### config.mk
export PLATFORM = ihp-sg13g2
export DESIGN_NAME = frame_link_arbiter
export DESIGN_NICKNAME = d
export VERILOG_FILES = /design/src/rtl/frame_link_arbiter.sv
export SDC_FILE = /design/constraint.sdc
export NUM_CORES = 2
export LEC_CHECK = 0
export BUFFER_PORTS_ARGS = -buffer_cell sg13g2_buf_2
export CAP_MARGIN = 20
export CORE_AREA = 24 24 591 594
export CTS_CLUSTER_SIZE = 5
export DETAILED_ROUTE_END_ITERATION = 7
export DIE_AREA = 0 0 615 618
export PLACE_DENSITY_LB_ADDON = 0.1
export REMOVE_ABC_BUFFERS = 1
export SETUP_SLACK_MARGIN = 0.1
export SYNTH_ARGS = -nofsm -noshare
export SYNTH_HDL_FRONTEND = slang
export SYNTH_SLANG_ARGS = --single-unit
export TNS_END_PERCENT = 1
### constraint.sdc
create_clock -name clk -period 14.6 [get_ports clk]
set_input_delay 2.92 -clock clk [delete_from_list [all_inputs] [get_ports clk]]
set_output_delay 2.92 -clock clk [all_outputs]
set_load 0.005 [all_outputs]
### src/rtl/frame_link_arbiter.sv
// frame_link_arbiter
// Shares one framed RS-232 link between two frame producers. A round-robin
// pointer picks the owner, the owner's frame is strobed into the link, and the
// PC confirmation code decides between completion, resend and abort.

module frame_link_arbiter #(
    parameter int         FRAME_SIZE     = 599,
    parameter int         MAX_RETRY      = 3,
    parameter int         TIMEOUT_CYCLES = 1000000,
    parameter int         GAP_CYCLES     = 32,
    parameter logic [7:0] OKAY           = 8'h05,
    parameter logic [7:0] ERROR          = 8'h04,
    parameter logic [7:0] FATAL_ERROR    = 8'h08
) (
    input  logic                clk,
    input  logic                init,
    input  logic [1:0]          req,
    input  logic [0:FRAME_SIZE] frame0,
    input  logic [0:FRAME_SIZE] frame1,
    output logic [1:0]          done,
    output logic [1:0]          fail,
    output logic [1:0]          grant,
    output logic                fatal,
    output logic [0:FRAME_SIZE] fin,
    output logic                fin_valid,
    input  logic                link_busy,
    input  logic [7:0]          conf_from_PC,
    input  logic                conf_from_PC_valid
);

    localparam int              RW         = $clog2(MAX_RETRY + 1) + 1;
    localparam logic [31:0]     TIMER_LAST = 32'(TIMEOUT_CYCLES - 1);
    localparam logic [31:0]     GAP_LAST   = 32'(GAP_CYCLES - 1);
    localparam logic [31:0]     TIMER_SAT  = 32'hFFFF_FFFF;
    localparam logic [RW-1:0]   RETRY_MAX  = RW'(MAX_RETRY);

    typedef enum logic [2:0] {
        S_IDLE,
        S_SEND,
        S_WAIT_CONF,
        S_GAP,
        S_FATAL
    } state_t;

    state_t              state_q, state_d;
    logic [0:FRAME_SIZE] fin_q, fin_d;
    logic                finValid_q, finValid_d;
    logic [1:0]          grant_q, grant_d;
    logic [1:0]          done_q, done_d;
    logic [1:0]          fail_q, fail_d;
    logic                fatal_q, fatal_d;
    logic [RW-1:0]       retry_q, retry_d;
    logic [31:0]         timer_q, timer_d;
    logic [31:0]         gapCnt_q, gapCnt_d;
    logic                ptr_q, ptr_d;
    logic                resend_q, resend_d;
    logic                confPrev_q;
    logic                confRise;
    logic                sel;
    logic                attemptFailed;

    // A confirmation counts only on the cycle its valid level first rises.
    assign confRise = conf_from_PC_valid & ~confPrev_q;

    assign fin       = fin_q;
    assign fin_valid = finValid_q;
    assign grant     = grant_q;
    assign done      = done_q;
    assign fail      = fail_q;
    assign fatal     = fatal_q;

    // State and output registers; init clears everything immediately.
    always_ff @(posedge clk or posedge init) begin
        if (init) begin
            state_q    <= S_IDLE;
            fin_q      <= '0;
            finValid_q <= 1'b0;
            grant_q    <= 2'b00;
            done_q     <= 2'b00;
            fail_q     <= 2'b00;
            fatal_q    <= 1'b0;
            retry_q    <= '0;
            timer_q    <= '0;
            gapCnt_q   <= '0;
            ptr_q      <= 1'b0;
            resend_q   <= 1'b0;
            confPrev_q <= 1'b0;
        end else begin
            state_q    <= state_d;
            fin_q      <= fin_d;
            finValid_q <= finValid_d;
            grant_q    <= grant_d;
            done_q     <= done_d;
            fail_q     <= fail_d;
            fatal_q    <= fatal_d;
            retry_q    <= retry_d;
            timer_q    <= timer_d;
            gapCnt_q   <= gapCnt_d;
            ptr_q      <= ptr_d;
            resend_q   <= resend_d;
            confPrev_q <= conf_from_PC_valid;
        end
    end

    // Next-state logic: arbitration, strobe, confirmation dispatch and gaps.
    always_comb begin
        state_d       = state_q;
        fin_d         = fin_q;
        finValid_d    = 1'b0;
        grant_d       = grant_q;
        done_d        = 2'b00;
        fail_d        = 2'b00;
        fatal_d       = 1'b0;
        retry_d       = retry_q;
        timer_d       = timer_q;
        gapCnt_d      = gapCnt_q;
        ptr_d         = ptr_q;
        resend_d      = resend_q;
        sel           = 1'b0;
        attemptFailed = 1'b0;

        case (state_q)
            S_IDLE: begin
                if ((req != 2'b00) && !link_busy) begin
                    sel      = req[ptr_q] ? ptr_q : ~ptr_q;
                    grant_d  = sel ? 2'b10 : 2'b01;
                    fin_d    = sel ? frame1 : frame0;
                    retry_d  = '0;
                    resend_d = 1'b0;
                    state_d  = S_SEND;
                end
            end

            S_SEND: begin
                finValid_d = 1'b1;
                timer_d    = '0;
                state_d    = S_WAIT_CONF;
            end

            S_WAIT_CONF: begin
                if (timer_q != TIMER_SAT) begin
                    timer_d = timer_q + 32'd1;
                end
                if (confRise) begin
                    case (conf_from_PC)
                        OKAY: begin
                            done_d   = grant_q;
                            ptr_d    = grant_q[0];
                            gapCnt_d = '0;
                            state_d  = S_GAP;
                        end
                        FATAL_ERROR: begin
                            fail_d   = grant_q;
                            fatal_d  = 1'b1;
                            grant_d  = 2'b00;
                            gapCnt_d = '0;
                            state_d  = S_FATAL;
                        end
                        ERROR:   attemptFailed = 1'b1;
                        default: attemptFailed = 1'b1;
                    endcase
                end else if (timer_q >= TIMER_LAST) begin
                    attemptFailed = 1'b1;
                end

                if (attemptFailed) begin
                    gapCnt_d = '0;
                    state_d  = S_GAP;
                    if (retry_q < RETRY_MAX) begin
                        retry_d  = retry_q + 1'b1;
                        resend_d = 1'b1;
                    end else begin
                        fail_d   = grant_q;
                        ptr_d    = grant_q[0];
                        resend_d = 1'b0;
                    end
                end
            end

            S_GAP: begin
                if (gapCnt_q >= GAP_LAST) begin
                    if (resend_q) begin
                        resend_d = 1'b0;
                        state_d  = S_SEND;
                    end else begin
                        grant_d = 2'b00;
                        state_d = S_IDLE;
                    end
                end else begin
                    gapCnt_d = gapCnt_q + 32'd1;
                end
            end

            S_FATAL: begin
                grant_d = 2'b00;
                if (gapCnt_q >= GAP_LAST) begin
                    state_d = S_IDLE;
                end else begin
                    gapCnt_d = gapCnt_q + 32'd1;
                end
            end

            default: begin
                state_d = S_IDLE;
            end
        endcase
    end

endmodule

# Yosys cells after proc, flatten, opt, wreduce, memory -nomap -nowiden
# Index checks and enable logic that the tools add are counted.
# word_totals
mem_bits_rw	0
register_bits	681
mem_count	0
romBits	0
output_inout_bits	608
latch_bits	0
input_bits	1214
# op_classes
bitwise_logic	3
n_reduce_logical	18
n_div	0
n_mul	0
n_eq_ne	20
n_shift	0
n_addsub	3
mux	55
order_cmp	4
# ops
op	n
2-to-1 mux 600 bit	1
2-to-1 mux 32 bit	5
case mux 32 bit (2 select lines)	2
adder 32 x 1 -> 32 bit (second input constant)	2
greater-or-equal comparator 32 x 20 -> 1 bit (second input constant)	1
greater-or-equal comparator 32 x 5 -> 1 bit (second input constant)	1
!= test 32 bit (second input constant)	1
2-to-1 mux 2 bit	14
2-to-1 mux 3 bit	8
2-to-1 mux 1 bit	20
!= test 2 bit (second input constant)	10
case mux 3 bit (5 select lines)	1
case mux 3 bit (2 select lines)	2
AND reduction 4 bit	3
equality test 8 x 3 -> 1 bit (second input constant)	1
equality test 8 x 4 -> 1 bit (second input constant)	1
case mux 2 bit (4 select lines)	1
nonzero test 2 bit	4
equality test 3 x 2 -> 1 bit (second input constant)	2
!= test 3 bit (second input constant)	2
AND reduction 6 bit	1
AND reduction 5 bit	1
!= test 4 bit (second input constant)	1
AND reduction 2 bit	2
14 further kinds	16

# Depth between registers and ports, before layout
# logic_depth
ltp_word	7
depth_mapped	11
mapped_depth_nobuf	7

# Worst setup path before layout
# OpenSTA, ideal clock, no wires.
# synth_path
path_type	input port to flip-flop
startpoint	in link_busy
endpoint	reg fin_q, in the netlist fin[489]
slack_ns	10.751
cell_stages	9
setup_time_ns	0.128
t_arrival_ns	3.720
required_time_ns	14.472
n_path_buf	5
path_cell_list	inv_1 -> o21ai_1 -> buf_1 -> or3_1 -> buf_2 -> buf_2 -> buf_2 -> buf_1 -> o21ai_1
# synth_between
elab_chain_cells	3
# synth_lines
element	line	rtl
from (decl)	26	input logic link_busy,
zero test 1 bit	124	if ((req != 2'b00) && !link_busy) begin
logical AND 1 bit	124	
AND reduction 2 bit (no line)	-	
to (signal assigned)	90	fin_q <= fin_d;
to (decl)	46	logic [0:FRAME_SIZE] fin_q, fin_d;
# Every way passes these cells.
# A chain may end at the register's enable or synchronous reset.

# Final worst setup path
# layout_path
startpoint	in req[0]
endpoint	reg fin_q, in the netlist fin[76]
# layout_between
elab_chain_cells	4
# layout_lines
element	line	rtl
from (decl)	17	input logic [1:0] req,
2-to-1 mux 1 bit (implied by the code) (2 in a row)	125	sel = req[ptr_q] ? ptr_q : ~ptr_q;
2-to-1 mux 1 bit	125	
2-to-1 mux 600 bit	127	fin_d = sel ? frame1 : frame0;
# Several ways; a longest one is shown, not always the timed one. The select of a mux whose other input is x is not followed.

==> flow_metrics.tcl <==
set metrics [dict create \
    crit_fanout 8 \
    drv_slew 0 \
    fanout_violations 1 \
    final_cells 5944 \
    violations "fanout limit" \
    drtAntennaViolNets 0 \
    tritoncts "built" \
    vias_per_cell 5.91 \
    cts-root-buf "buf_16" \
    critPathCaptureType "register" \
    reg2regPathDepth 13 \
    yosysTopAreaCellShare_pct 55.5 \
    antenna_found_initial 62 \
    maxSlewHeadroom_pct 76.7 \
    syn_to_final_growth_pct 43.7 \
    routedWlPerCell_um 51.6 \
    setup_tns_ns 0 \
    hpwl_um 272000 \
    yosysTopAreaCell "dfrbpq_1" \
    hold_viol 0 \
    rows 150 \
    gp_congestion 0.648 \
    critPathArrivalTime_ns 5.75 \
    synthSimpleGateAreaFrac_pct 19.5 \
    power_density_mw_per_mm2 84.6 \
    clk_latency_ns 0.42 \
    ioPinCount 1822 \
    die_w_um 615 \
    drtIter0Drc 2004 \
    grt.total_usage_pct 9.94 \
    synth-xor-area-share_pct 0.169 \
    drv_cap 0 \
    synth_comb_area_leader "compound AO/OA/AOI/OAI gates" \
    post_cts.repair.setup_buffers 0 \
    ctsHoldBuffers 0 \
    syn_area_mm2 0.0601 \
    max_slew.worst_pin.slew_ns 0.584 \
    avgSynthCellArea_um2 16.1 \
    ys_warn_count 1 \
    synthTopCellsByArea "dfrbpq_1, o21ai_1, nor2b_1, a21oi_1, nand2_1" \
    ys_ff_latch 681 \
    leakage_nw 15200 \
    critPathLaunch "req[0]" \
    grt_max_degree 17 \
    grt_overflow_total 0 \
    worstSetupPathType "in -> reg" \
    hold_depth 1 \
    dp.cells 5747 \
    synthMuxAreaShare_pct 0.0906 \
    finalSetupViolations 0 \
    dieArea_mm2 0.380 \
    hp-class "reg -> reg" \
    num_vias 35100 \
    vdd_ir_drop_max_uv 2580 \
    cts_sinks 681 \
    grt_pass1_wl_um 390000 \
    nNetsFinal 7149 \
    dr.pass1.iters 4 \
    htreeDepth 5 \
    start_kind "input pin" \
    port_buffers 1821 \
    ctsResizeCount 0 \
    drc 0 \
    cts_buffer_depth 4 \
    reg2reg_slack_ns 11.47 \
    rsz0062_at_grt "no" \
    clkTransAtPathRegs_ns 0.02 \
    hold_path_end "gapCnt_q[21]" \
    drive_above_1_share_pct 34.1 \
    synthDistinctLibCells 36 \
    chipHeight_um 618 \
    status "finished with violations" \
    synth_compound_area_share_pct 19.6 \
    cts-buffers-inserted 186 \
    hold_start "gapCnt_q[21]" \
    seq_area_frac_synth_pct 55.5 \
    initial_utilization_pct 18.7 \
    antenna_cells 0 \
    layout_worst_path_cycle_share_pct 37.4 \
    syn_inst 3735 \
    rr_endpoint "fin[76]" \
    taps 0 \
    worstPathRequired_ns 14.90 \
    clock_skew_ns 0.0125 \
    reg2reg_from "ptr_q" \
    first_global_vias 37100 \
    core_mm2 0.321 \
    fin_crit_ns 5.46 \
    drt_wl_total_um 307000 \
    fmax_mhz 183 \
]
Yosys cell counts (all sizes together):
master and number:
dfrbpq 681, o21ai 641, nand2 627, nor2b 625
a21oi 615, buf 336, inv 23, nor2 22
nand3 20, nor4 20, a21o 19, nor3 18
and2 17, nand4 17, a221oi 7, and4 7
nand2b 7, or3 7, xor2 6, or2 5
or4 4, a22oi 3, and3 3, mux2 3
nand3b 1, xnor2 1
power breakdown:
group	total, mW	internal [mW]	switching (mW)
sequential	3.37	3.20	0.167
clock	2.75	1.94	0.792
combinational	1.19	0.507	0.687
metal layers:
| metal | wire length [um] | up-vias | global-route usage [%] |
|---|---|---|---|
| Metal5 | 746 | - | 0.0106 |
| Metal4 | 4600 | 94 | 0.0454 |
| Metal3 | 144000 | 555 | 17.2 |
| Metal2 | 157000 | 16900 | 23.0 |
| Metal1 | - | 17500 | - |
sequential cells by signal, indices dropped and copies added, names as in the netlist:
| signal | count |
|---|---|
| fail | 2 |
| gapCnt_q | 32 |
| fin | 600 |
| ptr_q | 1 |
| resend_q | 1 |
| state_q | 3 |
| done | 2 |
| grant | 2 |
| fatal | 1 |
| retry_q | 3 |
| confPrev_q | 1 |
| timer_q | 32 |
| fin_valid | 1 |
worst max-delay path, stage by stage:
cell and delay, ns:
buf_2 0.07, o21ai_1 0.46, buf_1 0.28, buf_1 0.30, buf_1 0.30, buf_1 0.26, buf_1 0.21, buf_1 0.19
buf_1 0.18, buf_1 0.18, buf_1 0.19, nor2b_1 0.06, a21oi_1 0.08, o21ai_1 0.06
logic make-up after synthesis:
| group | count (synthesis) |
|---|---|
| compound gates | 1285 |
| xor+xnor | 7 |
| buf+inv | 359 |
| flops | 681 |
| mux | 3 |
| simple gates | 1400 |
worst max path at each step:
stage	depth (start not counted)	slack [ns]	endpoint
2_1_floorplan	3	-16.44	fin[0]
3_3_place_gp	14	8.68	fin[76]
3_5_place_dp	14	8.63	fin[80]
4_1_cts	14	9.22	fin[67]
5_1_grt	14	8.98	fin[76]
6_report	14	9.14	fin[76]
final cells by class:
class	count	area, um^2
clock buffer	196	8870
clock inverter	1	5.44
fill	22400	235000
inverter	23	125
multi-input combinational	2695	23700
sequential	681	33400
timing repair buffer	2348	20300
through the flow:
step	cell area, um^2	util (%)	hold slack (ns)	worst slack [ns]	power, mW
2_1_floorplan	57200	-	0.255	-16.44	4.34
3_3_place_gp	77500	24.1	0.265	8.68	4.60
3_5_place_dp	77500	24.1	0.267	8.63	4.60
4_1_cts	86400	26.9	0.273	9.22	7.35
5_1_grt	86400	26.9	0.281	8.98	7.58
6_report	86400	26.9	0.270	9.14	7.31
placed cells by master, fill, tap and decap left out, drive strengths merged, types with 17 or more instances in the layout:
master / instances
a21oi: 615
inv: 24
nand3: 20
nor2: 22
buf: 2544
o21ai: 641
nand4: 17
a21o: 19
nand2: 627
dfrbpq: 681
nor4: 20
nor2b: 625
and2: 17
nor3: 18
Note: power is estimated with default switching activity, not from simulation.
